**src/rtl/fpna_loader_pkg.sv**
```systemverilog
// fpna_loader_pkg: shared types, constants and the CRC-8 helper for the
// neuron-array bitstream loader.
package fpna_loader_pkg;

    // Loader FSM states; the top module maps these onto 3-bit constants.
    typedef enum logic [2:0] {
        LS_IDLE   = 3'd0,
        LS_FETCH  = 3'd1,
        LS_SHIFT  = 3'd2,
        LS_CHECK  = 3'd3,
        LS_FINISH = 3'd4,
        LS_DONE   = 3'd5,
        LS_ERR    = 3'd6
    } loader_state_e;

    localparam logic [7:0] CRC8_POLY         = 8'h07;
    localparam int         DEFAULT_CHAIN_LEN = 523;

    // CRC-8, MSB-first, no reflection, no final XOR: fold one whole byte.
    function automatic logic [7:0] crc8_byte(input logic [7:0] crc, input logic [7:0] data);
        logic [7:0] c;
        c = crc ^ data;
        for (int i = 0; i < 8; i++) begin
            if (c[7]) begin
                c = {c[6:0], 1'b0} ^ CRC8_POLY;
            end else begin
                c = {c[6:0], 1'b0};
            end
        end
        return c;
    endfunction

endpackage

```
**src/rtl/fpna_loader_crc8.sv**
```systemverilog
// fpna_loader_crc8: byte-wide CRC-8 accumulator with synchronous clear and
// update enable. Clear wins over enable.
module fpna_loader_crc8
    import fpna_loader_pkg::*;
(
    input  logic       clk,
    input  logic       reset,
    input  logic       clr,
    input  logic       en,
    input  logic [7:0] data,
    output logic [7:0] crc
);

    logic [7:0] crc_q;
    logic [7:0] crc_d;

    // Next CRC value: hold, clear for a new load, or fold in an accepted byte.
    always_comb begin
        crc_d = crc_q;
        if (clr) begin
            crc_d = 8'h00;
        end else if (en) begin
            crc_d = crc8_byte(crc_q, data);
        end
    end

    // CRC state register.
    always_ff @(posedge clk) begin
        if (reset) begin
            crc_q <= 8'h00;
        end else begin
            crc_q <= crc_d;
        end
    end

    assign crc = crc_q;

endmodule

```
**src/rtl/fpna_bitstream_loader.sv**
```systemverilog
// fpna_bitstream_loader: accepts payload bytes on a valid/ready port and
// shifts them LSB-first into the neuron array's configuration chain, then
// pulses the array's neuron reset once the whole chain is loaded.
// Defining FPNA_LOADER_CRC_EN adds a CRC-8 trailer byte that must match the
// payload before the load is declared done.
module fpna_bitstream_loader
    import fpna_loader_pkg::*;
#(
    parameter int CHAIN_LEN = DEFAULT_CHAIN_LEN,
    parameter int CNT_W     = $clog2(CHAIN_LEN + 1)
) (
    input  logic       clk,
    input  logic       reset,
    input  logic       start,
    input  logic [7:0] in_data,
    input  logic       in_valid,
    output logic       in_ready,
    output logic       config_en,
    output logic       bs_out,
    output logic       nn_reset,
    output logic       busy,
    output logic       done,
    output logic       error
);

    localparam logic [2:0] ST_IDLE   = LS_IDLE;
    localparam logic [2:0] ST_FETCH  = LS_FETCH;
    localparam logic [2:0] ST_SHIFT  = LS_SHIFT;
    localparam logic [2:0] ST_FINISH = LS_FINISH;
    localparam logic [2:0] ST_DONE   = LS_DONE;
`ifdef FPNA_LOADER_CRC_EN
    localparam logic [2:0] ST_CHECK  = LS_CHECK;
    localparam logic [2:0] ST_ERR    = LS_ERR;
`endif

    // Counter value during the cycle that shifts the final chain bit.
    localparam logic [CNT_W-1:0] CNT_LAST = CNT_W'(CHAIN_LEN - 1);

    logic [2:0]       state_q, state_d;
    logic [CNT_W-1:0] cnt_q,   cnt_d;
    logic [2:0]       bit_q,   bit_d;
    logic [7:0]       sreg_q,  sreg_d;
    logic             done_q,  done_d;
    logic             idle_like;

`ifdef FPNA_LOADER_CRC_EN
    logic             error_q, error_d;
    logic             trl_q,   trl_d;
    logic             crc_clr;
    logic             crc_en;
    logic [7:0]       crc_val;

    fpna_loader_crc8 u_crc8 (
        .clk   (clk),
        .reset (reset),
        .clr   (crc_clr),
        .en    (crc_en),
        .data  (in_data),
        .crc   (crc_val)
    );

    assign idle_like = (state_q == ST_IDLE) || (state_q == ST_DONE) || (state_q == ST_ERR);
`else
    assign idle_like = (state_q == ST_IDLE) || (state_q == ST_DONE);
`endif

    // FSM and datapath next-state: byte fetch, bit shifting, completion.
    always_comb begin
        state_d = state_q;
        cnt_d   = cnt_q;
        bit_d   = bit_q;
        sreg_d  = sreg_q;
        done_d  = done_q;
`ifdef FPNA_LOADER_CRC_EN
        error_d = error_q;
        trl_d   = trl_q;
        crc_clr = 1'b0;
        crc_en  = 1'b0;
`endif
        if (idle_like) begin
            // A new load wipes all results of the previous one.
            if (start) begin
                state_d = ST_FETCH;
                cnt_d   = '0;
                bit_d   = 3'd0;
                done_d  = 1'b0;
`ifdef FPNA_LOADER_CRC_EN
                error_d = 1'b0;
                trl_d   = 1'b0;
                crc_clr = 1'b1;
`endif
            end
        end else begin
            case (state_q)
                ST_FETCH: begin
                    if (in_valid) begin
                        sreg_d = in_data;
                        bit_d  = 3'd0;
`ifdef FPNA_LOADER_CRC_EN
                        if (trl_q) begin
                            state_d = ST_CHECK;
                        end else begin
                            state_d = ST_SHIFT;
                            crc_en  = 1'b1;
                        end
`else
                        state_d = ST_SHIFT;
`endif
                    end
                end
                ST_SHIFT: begin
                    sreg_d = {1'b0, sreg_q[7:1]};
                    cnt_d  = cnt_q + CNT_W'(1);
                    bit_d  = bit_q + 3'd1;
                    if (cnt_q == CNT_LAST) begin
`ifdef FPNA_LOADER_CRC_EN
                        state_d = ST_FETCH;
                        trl_d   = 1'b1;
`else
                        state_d = ST_FINISH;
`endif
                    end else if (bit_q == 3'd7) begin
                        state_d = ST_FETCH;
                    end
                end
`ifdef FPNA_LOADER_CRC_EN
                ST_CHECK: begin
                    // The trailer byte sits in the shift register.
                    if (sreg_q == crc_val) begin
                        state_d = ST_FINISH;
                    end else begin
                        state_d = ST_ERR;
                        error_d = 1'b1;
                    end
                end
`endif
                ST_FINISH: begin
                    done_d  = 1'b1;
                    state_d = ST_DONE;
                end
                default: begin
                    state_d = ST_IDLE;
                end
            endcase
        end
    end

    // Loader state registers; reset abandons any load in progress.
    always_ff @(posedge clk) begin
        if (reset) begin
            state_q <= ST_IDLE;
            cnt_q   <= '0;
            bit_q   <= 3'd0;
            sreg_q  <= 8'h00;
            done_q  <= 1'b0;
        end else begin
            state_q <= state_d;
            cnt_q   <= cnt_d;
            bit_q   <= bit_d;
            sreg_q  <= sreg_d;
            done_q  <= done_d;
        end
    end

`ifdef FPNA_LOADER_CRC_EN
    // Trailer-phase flag and sticky CRC error.
    always_ff @(posedge clk) begin
        if (reset) begin
            error_q <= 1'b0;
            trl_q   <= 1'b0;
        end else begin
            error_q <= error_d;
            trl_q   <= trl_d;
        end
    end

    assign error = error_q;
`else
    assign error = 1'b0;
`endif

    assign in_ready  = (state_q == ST_FETCH);
    assign config_en = (state_q == ST_SHIFT);
    assign bs_out    = config_en & sreg_q[0];
    assign nn_reset  = (state_q == ST_FINISH);
    assign busy      = ~idle_like;
    assign done      = done_q;

endmodule

```
**config.mk**
```make
export PLATFORM = ihp-sg13g2
export DESIGN_NAME = fpna_bitstream_loader
export DESIGN_NICKNAME = d
export VERILOG_FILES = /design/src/rtl/fpna_loader_pkg.sv /design/src/rtl/fpna_loader_crc8.sv /design/src/rtl/fpna_bitstream_loader.sv
export SDC_FILE = /design/constraint.sdc
export NUM_CORES = 1
export LEC_CHECK = 0
export ABC_AREA = 1
export BUFFER_PORTS_ARGS = -buffer_cell sg13g2_buf_2
export CAP_MARGIN = 20
export CELL_PAD_IN_SITES_DETAIL_PLACEMENT = 2
export CELL_PAD_IN_SITES_GLOBAL_PLACEMENT = 2
export CORE_MARGIN = 25
export CORE_UTILIZATION = 30
export CTS_CLUSTER_SIZE = 5
export DETAILED_ROUTE_END_ITERATION = 16
export PLACE_DENSITY = 0.72
export SLEW_MARGIN = 0
export SYNTH_ARGS = -nofsm -noshare
export SYNTH_HDL_FRONTEND = slang
export SYNTH_SLANG_ARGS = --single-unit
```
**constraint.sdc**
```tcl
create_clock -name clk -period 1.2 [get_ports clk]
set_clock_uncertainty 0.2 [all_clocks]
set_input_delay 0.24 -clock clk [delete_from_list [all_inputs] [get_ports clk]]
set_output_delay 0.24 -clock clk [all_outputs]
set_load 0.05 [all_outputs]
```
**ihp-sg13g2_excerpts/config.mk**
```make
# From ihp-sg13g2/config.mk (excerpt)
# A value set with ?= is a default, which the design's own settings replace.
export DONT_USE_CELLS += \
sg13g2_lgcp_1 \
sg13g2_sighold \
sg13g2_slgcp_1 \
sg13g2_dfrbp_2
export IO_PLACER_V ?= Metal2
export IO_PLACER_H ?= Metal3
export CORE_MARGIN ?= 17.5
export PLACE_DENSITY ?= 0.65
export MIN_ROUTING_LAYER    ?= Metal2
export MAX_ROUTING_LAYER    ?= Metal5
```
**ihp-sg13g2_excerpts/tech.lef**
```lef
# From ihp-sg13g2/lef/sg13g2_tech.lef (excerpt)
LAYER Metal2
  TYPE ROUTING ;
  DIRECTION VERTICAL ;
  PITCH 0.48 ;
  WIDTH 0.20 ;
END Metal2
LAYER Metal3
  TYPE ROUTING ;
  DIRECTION HORIZONTAL ;
  PITCH 0.42 ;
  WIDTH 0.20 ;
END Metal3
LAYER Metal4
  TYPE ROUTING ;
  DIRECTION VERTICAL ;
  PITCH 0.48 ;
  WIDTH 0.20 ;
END Metal4
LAYER Metal5
  TYPE ROUTING ;
  DIRECTION HORIZONTAL ;
  PITCH 0.42 ;
  WIDTH 0.20 ;
END Metal5
# From ihp-sg13g2/lef/sg13g2_stdcell.lef (excerpt)
SITE CoreSite
  CLASS CORE ;
  SIZE 0.48 BY 3.78 ;
END CoreSite
```
**ihp-sg13g2_excerpts/setRC.tcl**
```tcl
# From ihp-sg13g2/setRC.tcl (excerpt)
# Resistance in kohm and capacitance in pF, per um of wire. Final timing uses extracted values instead.
set_layer_rc -layer Metal2 -resistance 2.53519E-03 -capacitance 1.69121E-04
set_layer_rc -layer Metal3 -resistance 1.54329E-03 -capacitance 1.82832E-04
set_layer_rc -layer Metal4 -resistance 6.31424E-04 -capacitance 1.66454E-04
set_layer_rc -layer Metal5 -resistance 6.84051E-04 -capacitance 8.57431E-05
set_wire_rc -signal -resistance 2.07259E-03 -capacitance 1.73072E-04
set_wire_rc -clock -resistance 2.48603E-03 -capacitance 1.44812E-04
```
**ihp-sg13g2_excerpts/cells.lib**
```liberty
/* Excerpt of the cell library that the flow read, with its values unchanged. Cells: for some kinds
   of gate, the type with the most total area after synthesis (run 1). It also covers part of the
   worst setup path after synthesis (run 1). Some of that path's arcs have their delay table, with
   only the index points near the path's slews and loads. Where several tables fit an arc's edges,
   the slowest sets its delay; tables that set no delay on this path are left out. Further tables
   are examples, with their first few index points only. Other cells, attributes and tables are
   omitted. */
/* ihp-sg13g2/lib/sg13g2_stdcell_typ_1p20V_25C.lib */
library (sg13g2_stdcell_typ_1p20V_25C) {
  delay_model : table_lookup;
  capacitive_load_unit (1,pf);
  leakage_power_unit : "1pW";
  time_unit : "1ns";
  voltage_unit : "1V";
  input_threshold_pct_fall : 50;
  input_threshold_pct_rise : 50;
  nom_temperature : 25;
  nom_voltage : 1.2;
  output_threshold_pct_fall : 50;
  output_threshold_pct_rise : 50;
  slew_lower_threshold_pct_fall : 20;
  slew_lower_threshold_pct_rise : 20;
  slew_upper_threshold_pct_fall : 80;
  slew_upper_threshold_pct_rise : 80;
  operating_conditions (sg13g2_stdcell_typ_1p20V_25C) {
    process : 1;
    temperature : 25;
    voltage : 1.2;
  }
  lu_table_template (TIMING_DELAY_7x7ds1) {
    variable_1 : input_net_transition;
    variable_2 : total_output_net_capacitance;
  }
  power_lut_template (passive_POWER_7x1ds1) {
    variable_1 : input_transition_time;
  }
  cell (sg13g2_a21oi_1) {
    area : 9.072;
    pin (Y) {
      direction : "output";
      function : "!((A1*A2)+B1)";
      timing () {
        related_pin : "B1";
        timing_sense : negative_unate;
        timing_type : combinational;
        when : "(A1 * !A2)";
        cell_fall (TIMING_DELAY_7x7ds1) {
          index_1 ("0.0186, 0.0966");
          index_2 ("0.001, 0.0234");
          values ( \
            "0.0222611, 0.0743531", \
            "0.0440485, 0.120523" \
          );
        }
      }
    }
    pin (A1) {
      direction : "input";
      capacitance : 0.00301392;
    }
    pin (A2) {
      direction : "input";
      capacitance : 0.00304949;
    }
    pin (B1) {
      direction : "input";
      capacitance : 0.00287829;
    }
  }
  cell (sg13g2_dfrbpq_1) {
    area : 48.9888;
    cell_leakage_power : 510.516;
    pin (Q) {
      direction : "output";
      function : "IQ";
      timing () {
        related_pin : "CLK";
        timing_sense : non_unate;
        timing_type : rising_edge;
        cell_rise (TIMING_DELAY_7x7ds1) {
          index_1 ("0.0186, 0.0966, 0.174");
          index_2 ("0.001, 0.0234, 0.039");
          values ( \
            "0.156312, 0.221556, 0.264872", \
            "0.193883, 0.259702, 0.303134", \
            "0.219552, 0.28525, 0.328671" \
          );
        }
      }
    }
    pin (CLK) {
      direction : "input";
      capacitance : 0.00276968;
      internal_power () {
        rise_power (passive_POWER_7x1ds1) {
          index_1 ("0.0186, 0.0966");
          values ( \
            "0.0110468, 0.0106605" \
          );
        }
      }
    }
    pin (D) {
      direction : "input";
      capacitance : 0.00141962;
    }
    pin (RESET_B) {
      direction : "input";
      capacitance : 0.00508666;
    }
    ff (IQ,IQN) {
      clear : "RESET_B'";
      clocked_on : "CLK";
      next_state : "D";
    }
  }
  cell (sg13g2_inv_1) {
    area : 5.4432;
    pin (Y) {
      direction : "output";
      function : "!(A)";
      timing () {
        related_pin : "A";
        timing_sense : negative_unate;
        timing_type : combinational;
        cell_fall (TIMING_DELAY_7x7ds1) {
          index_1 ("0.0186, 0.0966, 0.174, 0.3294, 0.6408, 1.263");
          index_2 ("0.001, 0.0234");
          values ( \
            "0.0198838, 0.0721482", \
            "0.0396842, 0.11785", \
            "0.0504068, 0.151895", \
            "0.0639681, 0.20284", \
            "0.0825663, 0.278092", \
            "0.10692, 0.382434" \
          );
        }
      }
    }
    pin (A) {
      direction : "input";
      capacitance : 0.00286745;
    }
  }
  cell (sg13g2_nand2_1) {
    area : 7.2576;
    cell_leakage_power : 81.2456;
    pin (Y) {
      direction : "output";
      function : "!(A*B)";
      timing () {
        related_pin : "B";
        timing_sense : negative_unate;
        timing_type : combinational;
        cell_rise (TIMING_DELAY_7x7ds1) {
          index_1 ("0.0966, 0.174");
          index_2 ("0.001, 0.0234");
          values ( \
            "0.0522366, 0.133473", \
            "0.0659379, 0.1681" \
          );
        }
      }
    }
    pin (A) {
      direction : "input";
      capacitance : 0.00288593;
    }
    pin (B) {
      direction : "input";
      capacitance : 0.00297812;
    }
  }
  cell (sg13g2_nand3_1) {
    area : 9.072;
    pin (Y) {
      direction : "output";
      function : "!(A*B*C)";
      timing () {
        related_pin : "A";
        timing_sense : negative_unate;
        timing_type : combinational;
        cell_rise (TIMING_DELAY_7x7ds1) {
          index_1 ("0.0186, 0.0966");
          index_2 ("0.001, 0.0234");
          values ( \
            "0.0256186, 0.0893872", \
            "0.0492942, 0.132368" \
          );
        }
      }
    }
    pin (A) {
      direction : "input";
      capacitance : 0.00287977;
    }
    pin (B) {
      direction : "input";
      capacitance : 0.00300949;
    }
    pin (C) {
      direction : "input";
      capacitance : 0.00297917;
    }
  }
  cell (sg13g2_nor2_1) {
    area : 7.2576;
    cell_leakage_power : 82.9235;
    pin (Y) {
      direction : "output";
      function : "!(A+B)";
    }
    pin (A) {
      direction : "input";
      capacitance : 0.00304068;
    }
    pin (B) {
      direction : "input";
      capacitance : 0.00291906;
    }
  }
  cell (sg13g2_nor2b_1) {
    area : 9.072;
    pin (Y) {
      direction : "output";
      function : "!(A+!B_N)";
      timing () {
        related_pin : "B_N";
        timing_sense : positive_unate;
        timing_type : combinational;
        cell_rise (TIMING_DELAY_7x7ds1) {
          index_1 ("0.0186, 0.0966");
          index_2 ("0.001, 0.0234");
          values ( \
            "0.0718906, 0.203199", \
            "0.105429, 0.236985" \
          );
        }
      }
    }
    pin (A) {
      direction : "input";
      capacitance : 0.00292348;
    }
    pin (B_N) {
      direction : "input";
      capacitance : 0.00226593;
    }
  }
  cell (sg13g2_nor3_1) {
    area : 9.072;
    pin (Y) {
      direction : "output";
      function : "!(A+B+C)";
      timing () {
        related_pin : "C";
        timing_sense : negative_unate;
        timing_type : combinational;
        cell_rise (TIMING_DELAY_7x7ds1) {
          index_1 ("0.0186, 0.0966");
          index_2 ("0.039, 0.0648");
          values ( \
            "0.392517, 0.618077", \
            "0.42247, 0.648649" \
          );
        }
      }
    }
    pin (A) {
      direction : "input";
      capacitance : 0.00301098;
    }
    pin (B) {
      direction : "input";
      capacitance : 0.00302226;
    }
    pin (C) {
      direction : "input";
      capacitance : 0.00289876;
    }
  }
}
```
The excerpt's cells in the synthesized netlist (run 1)

Instances and area:

| library cell                  | count | total area (µm²) |
|---|---|---|
| dfrbpq_1                      | 25    | 1,224.7 |
| nor2_1                        | 31    | 225.0 |
| nand2_1                       | 27    | 196.0 |
| nor3_1                        | 14    | 127.0 |
| a21oi_1                       | 13    | 117.9 |
| inv_1                         | 20    | 108.9 |
| nand3_1                       | 7     | 63.5 |
| nor2b_1                       | 7     | 63.5 |
| types not in the excerpt (17) | 31    | 341.1 |
| total                         | 175   | 2,467.5 |

Cell delays on the worst setup path before layout (run 1)

Ideal clock, no wire load.

Path type: flip-flop to flip-flop
Clock arrival at the launching flip-flop: 0.0000 ns

Arcs:

| library cell | arc      | edge in and out | input slew (ns) | output load (pF) | arc delay (ns) |
|---|---|---|---|---|---|
| dfrbpq_1     | CLK to Q | rise to rise    | 0.0000          | 0.0116           | 0.1781 |
| inv_1        | A to Y   | rise to fall    | 0.0578          | 0.0085           | 0.0518 |
| nor3_1       | C to Y   | fall to rise    | 0.0394          | 0.0559           | 0.5486 |
| inv_1        | A to Y   | rise to fall    | 0.7154          | 0.0059           | 0.1300 |
| nand2_1      | B to Y   | fall to rise    | 0.1151          | 0.0030           | 0.0630 |
| a21oi_1      | B1 to Y  | rise to fall    | 0.0710          | 0.0028           | 0.0425 |
| nand3_1      | A to Y   | fall to rise    | 0.0549          | 0.0023           | 0.0408 |
| nor2b_1      | B_N to Y | rise to rise    | 0.0470          | 0.0014           | 0.0865 |

Arrival time: 1.1415 ns
Data required time: 0.8791 ns
Slack: -0.2624 ns

==> flow_metrics.tcl, run 1 <==
set metrics [dict create \
    syn_inst 175 \
    drt_iter0_markers 95 \
    cp-endpoint "state_q[0]$_SDFFE_PP0P_" \
    pin_count 19 \
    post-route-drc-count 0 \
    die_area_sq_mm 0.0198 \
    drv_cap 0 \
    ys_warn_count 1 \
    rsz0062_at_grt "yes" \
    layout-drive-gt1-share_pct 32.7 \
    yosys.area.top_type_share_pct 49.6 \
    syn_to_final_growth_pct 50.0 \
    synthTopCellsByCount "nor2_1 (31), nand2_1 (27), dfrbpq_1 (25)" \
    drt_pass1_iterations 4 \
    initial_utilization_pct 31.5 \
    avgSynthCellArea_sq_um 14.1 \
    viasPerCell 5.29 \
    netlist_area_sq_mm 0.00247 \
    clk_pin_slew_ns 0.05 \
    taps 0 \
    fin_crit_sh_pct 114 \
    overflow 0 \
    yosysTopAreaCell "dfrbpq_1" \
    cp-start-kind "flop" \
    cts_buffers 5 \
    layout_min_cycle_time_ns 1.37 \
    wl_mm 7.81 \
    crit_start "cnt_q[0]$_SDFFE_PP0P_" \
    final_nets 295 \
    antenna_cells 0 \
    setup_slack_ns -0.173 \
    worstRegToRegCells 11 \
    synth.most_common_cell "nor2_1" \
    fin_tns_setup_ns -2.01 \
    hold_class "primary input to flop" \
    setup_viol 24 \
    yosys-top-cells-area "dfrbpq_1 (50%), nor2_1 (9.1%), nand2_1 (7.9%)" \
    slew_headroom_pct 91.4 \
    grt_usage_pct 4.69 \
    antenna_found_initial 0 \
    core_sq_mm 0.00785 \
    reg2reg_slack_ns -0.17 \
    cts_sinks 25 \
    hold_violations 0 \
    die_h_um 141 \
    worst_r2r_endpoint "state_q[0]$_SDFFE_PP0P_" \
    design_area_sq_mm 0.00370 \
    ir_worst_vdd_uv 9660 \
    ys_ff_latch 25 \
    grt_pass1_wl_mm 10.1 \
    worstMarginPinSlew_ns 0.216 \
    vias 1503 \
    crit_arrival_ns 1.25 \
    p_per_area_mw_per_mm2 890 \
    synth_cell_type_count 25 \
    row_count 23 \
    final_max_slew_viol_count 0 \
    timing.rr.start "cnt_q[0]$_SDFFE_PP0P_" \
    status "complete, but fails checks" \
    grt_pass1_vias 1544 \
    totalPowerFinal_mw 3.29 \
    clk_path_buf_depth 2 \
    path_class "flop to flop" \
    placed_area_sq_mm 0.00297 \
    htree_levels 2 \
    ant_nets 0 \
    synthFlopType "dfrbpq_1" \
    drv_fanout 0 \
    worstPathMaxFanout 4 \
    gp_congestion 0.485 \
    violations "negative setup slack" \
    cp-end-kind "flop" \
    cts_root_buf "buf_4" \
    leakage_nw 274 \
    grt_start_max_net_pins 8 \
    cts_tree "done" \
    wl_per_cell_um 27.5 \
    fmax_mhz 728 \
    io_buffers 17 \
    cp.required_ns 1.07 \
    dp_hpwl_mm 4.94 \
    fp.dieW_um 141 \
    ys_seq_area_share_pct 49.6 \
    clk_latency_ns 0.20 \
]
[kinds of logic (layout without fill, tap and decap cells)]
logic type             after synthesis  in the layout  share of synthesized area, %
AO/OA/AOI/OAI                       27             27                          10.7
other                                2             26                         0.588
AND/OR/NAND/NOR                     92             92                          30.1
flip-flops                          25             25                          49.6
buffers and inverters               27            112                          7.87
XOR/XNOR                             2              2                          1.18
[through the flow]
| step | setup WS [ns] | std cells | util, % | hold slack (ns) |
|---|---|---|---|---|
| floorplan | -0.0129 | 199 | - | 0.0747 |
| CTS | -0.0887 | 265 | 42.5 | 0.000506 |
| detailed placement | -0.141 | 242 | 37.8 | 0.104 |
| finish | -0.173 | 284 | 47.2 | 0.0332 |
| global route | -0.293 | 284 | 47.2 | 0.0231 |
| global placement | -0.0436 | 242 | 37.8 | 0.0920 |
[worst min path at each step]
stage | startpoint | endpoint | depth (start not counted)
after floorplan | cnt_q[3]$_SDFFE_PP0P_ | cnt_q[3]$_SDFFE_PP0P_ | 2
after global placement | cnt_q[8]$_SDFFE_PP0P_ | cnt_q[8]$_SDFFE_PP0P_ | 2
after detailed placement | cnt_q[3]$_SDFFE_PP0P_ | cnt_q[3]$_SDFFE_PP0P_ | 2
after CTS | reset | sreg_q[6]$_SDFFE_PP0P_ | 2
after global routing | in_data[2] | sreg_q[2]$_SDFFE_PP0P_ | 3
final | in_data[0] | sreg_q[0]$_SDFFE_PP0P_ | 3
[sequential cells by signal, indices dropped and copies added (netlist names)]
name	count
cnt_q	10
bit_q	3
sreg_q	8
state_q	3
done	1
[where the power goes]
| group | switching (mW) | internal [mW] |
|---|---|---|
| clock network | 0.206 | 0.162 |
| registers | 0.0719 | 1.32 |
| logic | 0.817 | 0.720 |
[worst max-delay path: stages, from the launching register on]
cell and delay [ns]:
dfrbpq_2 0.22, buf_2 0.09, nor2_2 0.06, nand2_2 0.06, nor2b_2 0.08, nand2_2 0.09, nand3_1 0.07, buf_4 0.12
nand2_2 0.06, nand2_1 0.06, nand2_1 0.06, nor2b_1 0.07
[timing repair]
action	in CTS	in global routing
pin swaps	11	20
endpoints found under the setup margin	29	29
resized for setup	35	43
endpoints found under the hold margin	1	2
hold buffers	1	1
setup buffers	15	21
[layer usage]
layer | track usage, % | routed length [um] | vias to the layer above | share of wire [%]
Metal5 | 0 | 0 | - | 0
Metal4 | 0.0471 | 190 | 0 | 2.4
Metal1 | - | - | 773 | -
Metal3 | 6.59 | 2850 | 24 | 37
Metal2 | 12.9 | 4770 | 706 | 61
[final cells by class]
type,count,area (sq um)
fill,537,4140
sequential,25,1240
multi-input combinational,121,1180
timing repair buffer,83,871
tie,26,189
inverter,21,138
clock buffer,5,72.6
clock inverter,3,16.3
[placed cells by master, fill, tap and decap left out, types with 10 or more instances in the layout]
master,count
nand2_2,12
buf_8,12
nor2_2,12
nand2_1,17
buf_1,45
buf_2,22
tiehi,25
dfrbpq_1,17
o21ai_1,10
nor2_1,20
inv_1,15
(Power assumes the default switching activity.)
==> run 2, diff against run 1 <==
--- a/config.mk
+++ b/config.mk
@@ -10,6 +10,7 @@
 export CAP_MARGIN = 20
 export CELL_PAD_IN_SITES_DETAIL_PLACEMENT = 2
 export CELL_PAD_IN_SITES_GLOBAL_PLACEMENT = 2
+export CORE_ASPECT_RATIO = 0.5
 export CORE_MARGIN = 25
 export CORE_UTILIZATION = 30
 export CTS_CLUSTER_SIZE = 5
@@ -18,4 +19,6 @@
 export SLEW_MARGIN = 0
 export SYNTH_ARGS = -nofsm -noshare
 export SYNTH_HDL_FRONTEND = slang
+export SYNTH_HIERARCHICAL = 1
 export SYNTH_SLANG_ARGS = --single-unit
+export TNS_END_PERCENT = 30
==> run 2 against run 1 <==
  * The run still ends with negative setup slack unresolved
  * Register-to-register slack better by 0.13 ns
  * Area after synthesis stayed put
  * Maximum frequency up 5.6%
  * Cell count decreased by 9.5%
  * Critical path type is now flop to output port
  * Largest power group is now sequential cells
  * Highest routed layer unchanged
==> flow_metrics.tcl, run 2 <==
set metrics [dict create \
    reg2reg_slack_ns -0.04 \
    grt_usage_pct 3.99 \
    clk_latency_ns 0.20 \
    ant_nets 0 \
    crit_arrival_ns 0.86 \
    row_count 16 \
    ys_warn_count 3 \
    drt_pass1_iterations 4 \
    hp-start "in_data[0]" \
    cp.required_ns 0.76 \
    grt_start_max_net_pins 8 \
    worstPathMaxFanout 4 \
    initial_utilization_pct 32.0 \
    wl_mm 5.58 \
    setup_slack_ns -0.101 \
    grt_pass1_wl_mm 9.11 \
    die_area_sq_mm 0.0203 \
    antenna_cells 0 \
    synthFlopType "dfrbpq_1" \
    regMostFlops "cnt_q" \
    cts_buffers 5 \
    drv_fanout 0 \
    worstRegToRegCells 9 \
    die_h_um 114 \
    nFillCells 552 \
    layout_min_cycle_time_ns 1.30 \
    layout_common_cells "buf_1 (31), tiehi (25), nand2_1 (24)" \
    fp.dieW_um 178 \
    cts_sinks 25 \
    ir_worst_vdd_uv 11200 \
    cp-end-kind "output port" \
    dr_wl_metal3_mm 2.29 \
    syn_inst 175 \
    violations "negative setup slack" \
    taps 0 \
    hold_class "primary input to flop" \
    viasPerCell 4.98 \
    ys_seq_area_share_pct 49.6 \
    status "complete, but fails checks" \
    cp-start-kind "flop" \
    cp-endpoint "busy" \
    metal2Wirelength_mm 3.29 \
    clk_path_buf_depth 2 \
    yosys-top-cells-area "dfrbpq_1 (50%), nor2_1 (9.1%), nand2_1 (7.9%)" \
    synth_cell_type_count 25 \
    final_util_pct 43.0 \
    yosysTopAreaCell "dfrbpq_1" \
    hold_violations 0 \
    io_buffers 17 \
    netlist_area_sq_mm 0.00247 \
    placed_area_sq_mm 0.00297 \
    ys_ff_latch 25 \
    final_max_slew_viol_count 0 \
    layout-drive-gt1-share_pct 24.1 \
    syn_to_final_growth_pct 34.6 \
    p_per_area_mw_per_mm2 906 \
    postCtsHoldBufs 0 \
    synthTopCellsByCount "nor2_1 (31), nand2_1 (27), dfrbpq_1 (25)" \
    overflow 0 \
    fin_crit_sh_pct 108 \
    worstMarginPinSlew_ns 0.177 \
    vias 1279 \
    layout_top_registers "cnt_q: 10 flops, sreg_q: 8 flops" \
    drt_iter0_markers 59 \
    yosys.area.top_type_share_pct 49.6 \
    routed-wl-metal4_um 2 \
    synth.most_common_cell "nor2_1" \
    worst_r2r_endpoint "bit_q[0]$_SDFFE_PP0P_" \
    pin_count 19 \
    final_nets 268 \
    leakage_nw 279 \
    design_area_sq_mm 0.00332 \
    crit_start "state_q[0]$_SDFFE_PP0P_" \
    avgSynthCellArea_sq_um 14.1 \
    drv_cap 0 \
    clk_pin_slew_ns 0.05 \
    wl_per_cell_um 21.7 \
    post-route-drc-count 0 \
    antenna_found_initial 0 \
    setup_viol 9 \
    grt_pass1_vias 1504 \
    largest_reg_flops 10 \
    gp_congestion 0.463 \
    pre_cts_ws_ns -0.115 \
    cts_root_buf "buf_4" \
    slew_headroom_pct 92.9 \
    cts_tree "done" \
    path_class "flop to output port" \
    timing.rr.start "state_q[0]$_SDFFE_PP0P_" \
    core_sq_mm 0.00772 \
    htree_levels 2 \
    rsz0062_at_grt "yes" \
    fmax_mhz 769 \
    final_common_cell "buf_1" \
    dp_hpwl_mm 4.39 \
]
[run 2: timing repair]
action / CTS / global route
endpoints found under the hold margin: 0 / 0
setup buffers: 2 / 4
gates resized for setup: 29 / 17
pin swaps: 4 / 5
setup endpoints to repair: 26 / 27
[run 2: cells by family after synthesis]
family,Yosys count,synth area share (%)
compound gates,27,10.7
xor+xnor,2,1.18
buf+inv,27,7.87
flops,25,49.6
other cells,2,0.588
simple gates,92,30.1
[run 2: layout make-up]
class	count	area (sq um)	share of cell area (%)
Sequential cell	25	1240	37.3
Multi-Input combinational cell	121	1100	33.2
Timing Repair Buffer	56	581	17.5
Tie cell	26	189	5.68
Inverter	21	122	3.66
Clock buffer	5	72.6	2.19
Clock inverter	3	16.3	0.492
[run 2: report_power, final]
part           switching [mW]  internal, mW
Combinational           0.645         0.606
Clock                   0.212         0.162
Sequential             0.0671          1.32
Total                   0.924          2.08
[run 2: worst min-delay path by stage]
stage / cells past startpoint / slack, ns / endpoint
2_1_floorplan: 2 / 0.07 / cnt_q[3]$_SDFFE_PP0P_
3_3_place_gp: 2 / 0.1 / done$_SDFFE_PP0P_
3_5_place_dp: 2 / 0.10 / cnt_q[3]$_SDFFE_PP0P_
4_1_cts: 3 / 0.02 / sreg_q[0]$_SDFFE_PP0P_
5_1_grt: 3 / 0.03 / sreg_q[0]$_SDFFE_PP0P_
6_report: 3 / 0.03 / sreg_q[0]$_SDFFE_PP0P_
[run 2: stage by stage]
stage	setup TNS [ns]	std cells	hold WS (ns)	power, mW
global placement	-0.382	243	0.0967	2.26
finish	-0.354	257	0.0260	3.01
detailed placement	-0.714	243	0.102	2.29
floorplan	-0.0341	199	0.0747	1.99
CTS	-0.470	253	0.0234	2.83
global route	-1.73	257	0.0289	3.19
[run 2: layer usage]
layer   part of all wire (%)  GRT usage [%]  vias to the layer above
Metal5                     0              0                        -
Metal4                 0.036              0                        0
Metal3                    41           6.46                        2
Metal2                    59           9.95                      562
Metal1                     -              -                      715
[run 2: critical path, cell delays in order, from the launching register on]
cell      delay, ns
dfrbpq_2       0.22
xnor2_1        0.11
buf_2          0.11
nand2_2        0.06
buf_8          0.09
buf_16         0.08
==> run 3, diff against run 2 <==
==> constraint.sdc (replaced) <==
create_clock -name clk -period 1.4 [get_ports clk]
set_clock_uncertainty 0.2 [all_clocks]
set_input_delay 0.28 -clock clk [delete_from_list [all_inputs] [get_ports clk]]
set_output_delay 0.28 -clock clk [all_outputs]
set_load 0.05 [all_outputs]
==> run 3 against run 2 <==
  * Clock power decreased by 20%
  * Critical path depth stayed put
  * Critical path type unchanged
  * Non-clock buffer count shrank 25
  * Routed wire length fell by 9.5%
  * The run now ends clean
  * Total power down 28%
  * Sequential power fell by 14%
  * Setup slack improved by 0.15 ns
  * Largest power group unchanged
==> flow_metrics.tcl, run 3 (synthesis gave the netlist of run 2 again) <==
set metrics [dict create \
    cts_sinks 25 \
    routed-wl-metal4_um 28 \
    fin_tns_setup_ns 0 \
    status "completed" \
    htree_levels 2 \
    fp.dieW_um 178 \
    crit_slowest_cell "dfrbpq_1" \
    gp_congestion 0.465 \
    overflow 0 \
    reg2reg_slack_ns 0.12 \
    dr_wl_metal3_mm 2.18 \
    final_nets 243 \
    final_common_cell "nor2_1" \
    p_per_area_mw_per_mm2 734 \
    cp-end-kind "output port" \
    die_area_sq_mm 0.0203 \
    dp_hpwl_mm 4.14 \
    layout_top_registers "cnt_q: 10 flops, sreg_q: 8 flops" \
    core_sq_mm 0.00772 \
    fmax_mhz 740 \
    syn_to_final_growth_pct 19.6 \
    clk_pin_slew_ns 0.05 \
    hold_violations 0 \
    grt_pass1_vias 1296 \
    wl_per_cell_um 21.8 \
    worst_path_most_repeated_cell "buf_4" \
    ir_worst_vdd_uv 8500 \
    metal2Wirelength_mm 2.84 \
    initial_utilization_pct 32.0 \
    crit_arrival_ns 0.87 \
    worstPathMaxFanout 8 \
    power_switching_mw 0.676 \
    antenna_found_initial 0 \
    worstMarginPinSlew_ns 0.188 \
    regMostFlops "cnt_q" \
    grt_start_max_net_pins 9 \
    rsz0062_at_grt "yes" \
    cp.required_ns 0.92 \
    cts_tree "done" \
    final_max_slew_viol_count 0 \
    drt_iter0_markers 33 \
    routed.top_layer "Metal4" \
    fin_crit_sh_pct 96.5 \
    wl_mm 5.05 \
    timing.rr.start "state_q[2]$_SDFFE_PP0P_" \
    layout-drive-gt1-share_pct 14.2 \
    clk_latency_ns 0.19 \
    io_buffers 17 \
    leakage_nw 301 \
    pwr-share-seq_pct 54.4 \
    pin_count 19 \
    grt_pass1_wl_mm 8.01 \
    drv_fanout 0 \
    path_class "flop to output port" \
    cts_buffers 5 \
    ant_nets 0 \
    post-route-drc-count 0 \
    swShare_pct 31.2 \
    largest_reg_flops 10 \
    final_util_pct 38.2 \
    drt_pass1_iterations 4 \
    slew_headroom_pct 92.5 \
    crit_chain "nor2_1, nand2_2, buf_4, inv_4, buf_4" \
    die_h_um 114 \
    clk_path_buf_depth 2 \
    cts_root_buf "buf_4" \
    taps 0 \
    antenna_cells 0 \
    grt_usage_pct 3.50 \
    cp-start-kind "flop" \
    slowest_delay_ns 0.20 \
    hold_class "primary input to flop" \
    viasPerCell 5.06 \
    worstRegToRegCells 9 \
    cp-endpoint "config_en" \
    pwr-share-clk_pct 13.9 \
    pwr-share-comb_pct 31.7 \
    setup_viol 0 \
    worst_r2r_endpoint "cnt_q[9]$_SDFFE_PP0P_" \
    layout_min_cycle_time_ns 1.35 \
    crit_start "state_q[2]$_SDFFE_PP0P_" \
    row_count 16 \
    vias 1175 \
    intPower_mw 1.49 \
    layout_common_cells "nor2_1 (29), nand2_1 (26), tiehi (25)" \
    drv_cap 0 \
]
## run 3: worst max-delay path: cells and delay by family (launching register included)
family,cells,cell delay [ns]
simple gates,2,0.21
flops,1,0.20
buf+inv,3,0.27
## run 3: routing by layer
metal   GRT usage [%]  vias up
Metal1              -      666
Metal2           8.41      503
Metal3           5.91        6
Metal4              0        0
Metal5              0        -
## run 3: through the flow
step | instances | instance area [sq um] | hold slack (ns) | setup slack, ns | total power [mW]
5_1_grt | 232 | 2950 | 0.0478 | -0.0271 | 2.31
6_report | 232 | 2950 | 0.0587 | 0.0486 | 2.17
3_3_place_gp | 220 | 2800 | 0.0933 | 0.0547 | 1.85
2_1_floorplan | 199 | 2650 | 0.0747 | 0.105 | 1.70
3_5_place_dp | 220 | 2800 | 0.100 | 0.0802 | 1.86
4_1_cts | 230 | 2910 | 0.0501 | 0.0144 | 2.17
## run 3: how the worst min path moves through the flow
stage	from	to	slack [ns]	depth (start not counted)
after floorplan	cnt_q[3]$_SDFFE_PP0P_	cnt_q[3]$_SDFFE_PP0P_	0.07	2
after global placement	done$_SDFFE_PP0P_	done$_SDFFE_PP0P_	0.09	2
after detailed placement	done$_SDFFE_PP0P_	done$_SDFFE_PP0P_	0.10	2
after CTS	in_data[0]	sreg_q[0]$_SDFFE_PP0P_	0.05	3
after global routing	in_data[0]	sreg_q[0]$_SDFFE_PP0P_	0.05	3
final	in_data[0]	sreg_q[0]$_SDFFE_PP0P_	0.06	3
## run 3: repair_timing
| item | CTS | global route |
|---|---|---|
| resized for setup | 2 | 6 |
| hold buffers | 0 | 0 |
| cloned | 0 | 0 |
| setup buffers | 2 | 2 |
| pin swaps | 1 | 2 |
| endpoints found under the setup margin | 2 | 19 |
## run 3: cell type report
cell class	count	area (sq um)
clock inverter	3	16.3
multi-input combinational	121	1050
inverter	21	120
clock buffer	5	72.6
fill	545	4770
sequential	25	1230
timing repair buffer	31	276
tie	26	189
## run 3: power groups by stage
stage               Sequential, mW  Combinational (mW)  Clock (mW)
floorplan                     1.19               0.508           0
global placement              1.19               0.667           0
detailed placement            1.19               0.669           0
CTS                           1.17               0.678       0.318
global route                  1.18               0.779       0.347
finish                        1.18               0.687       0.301
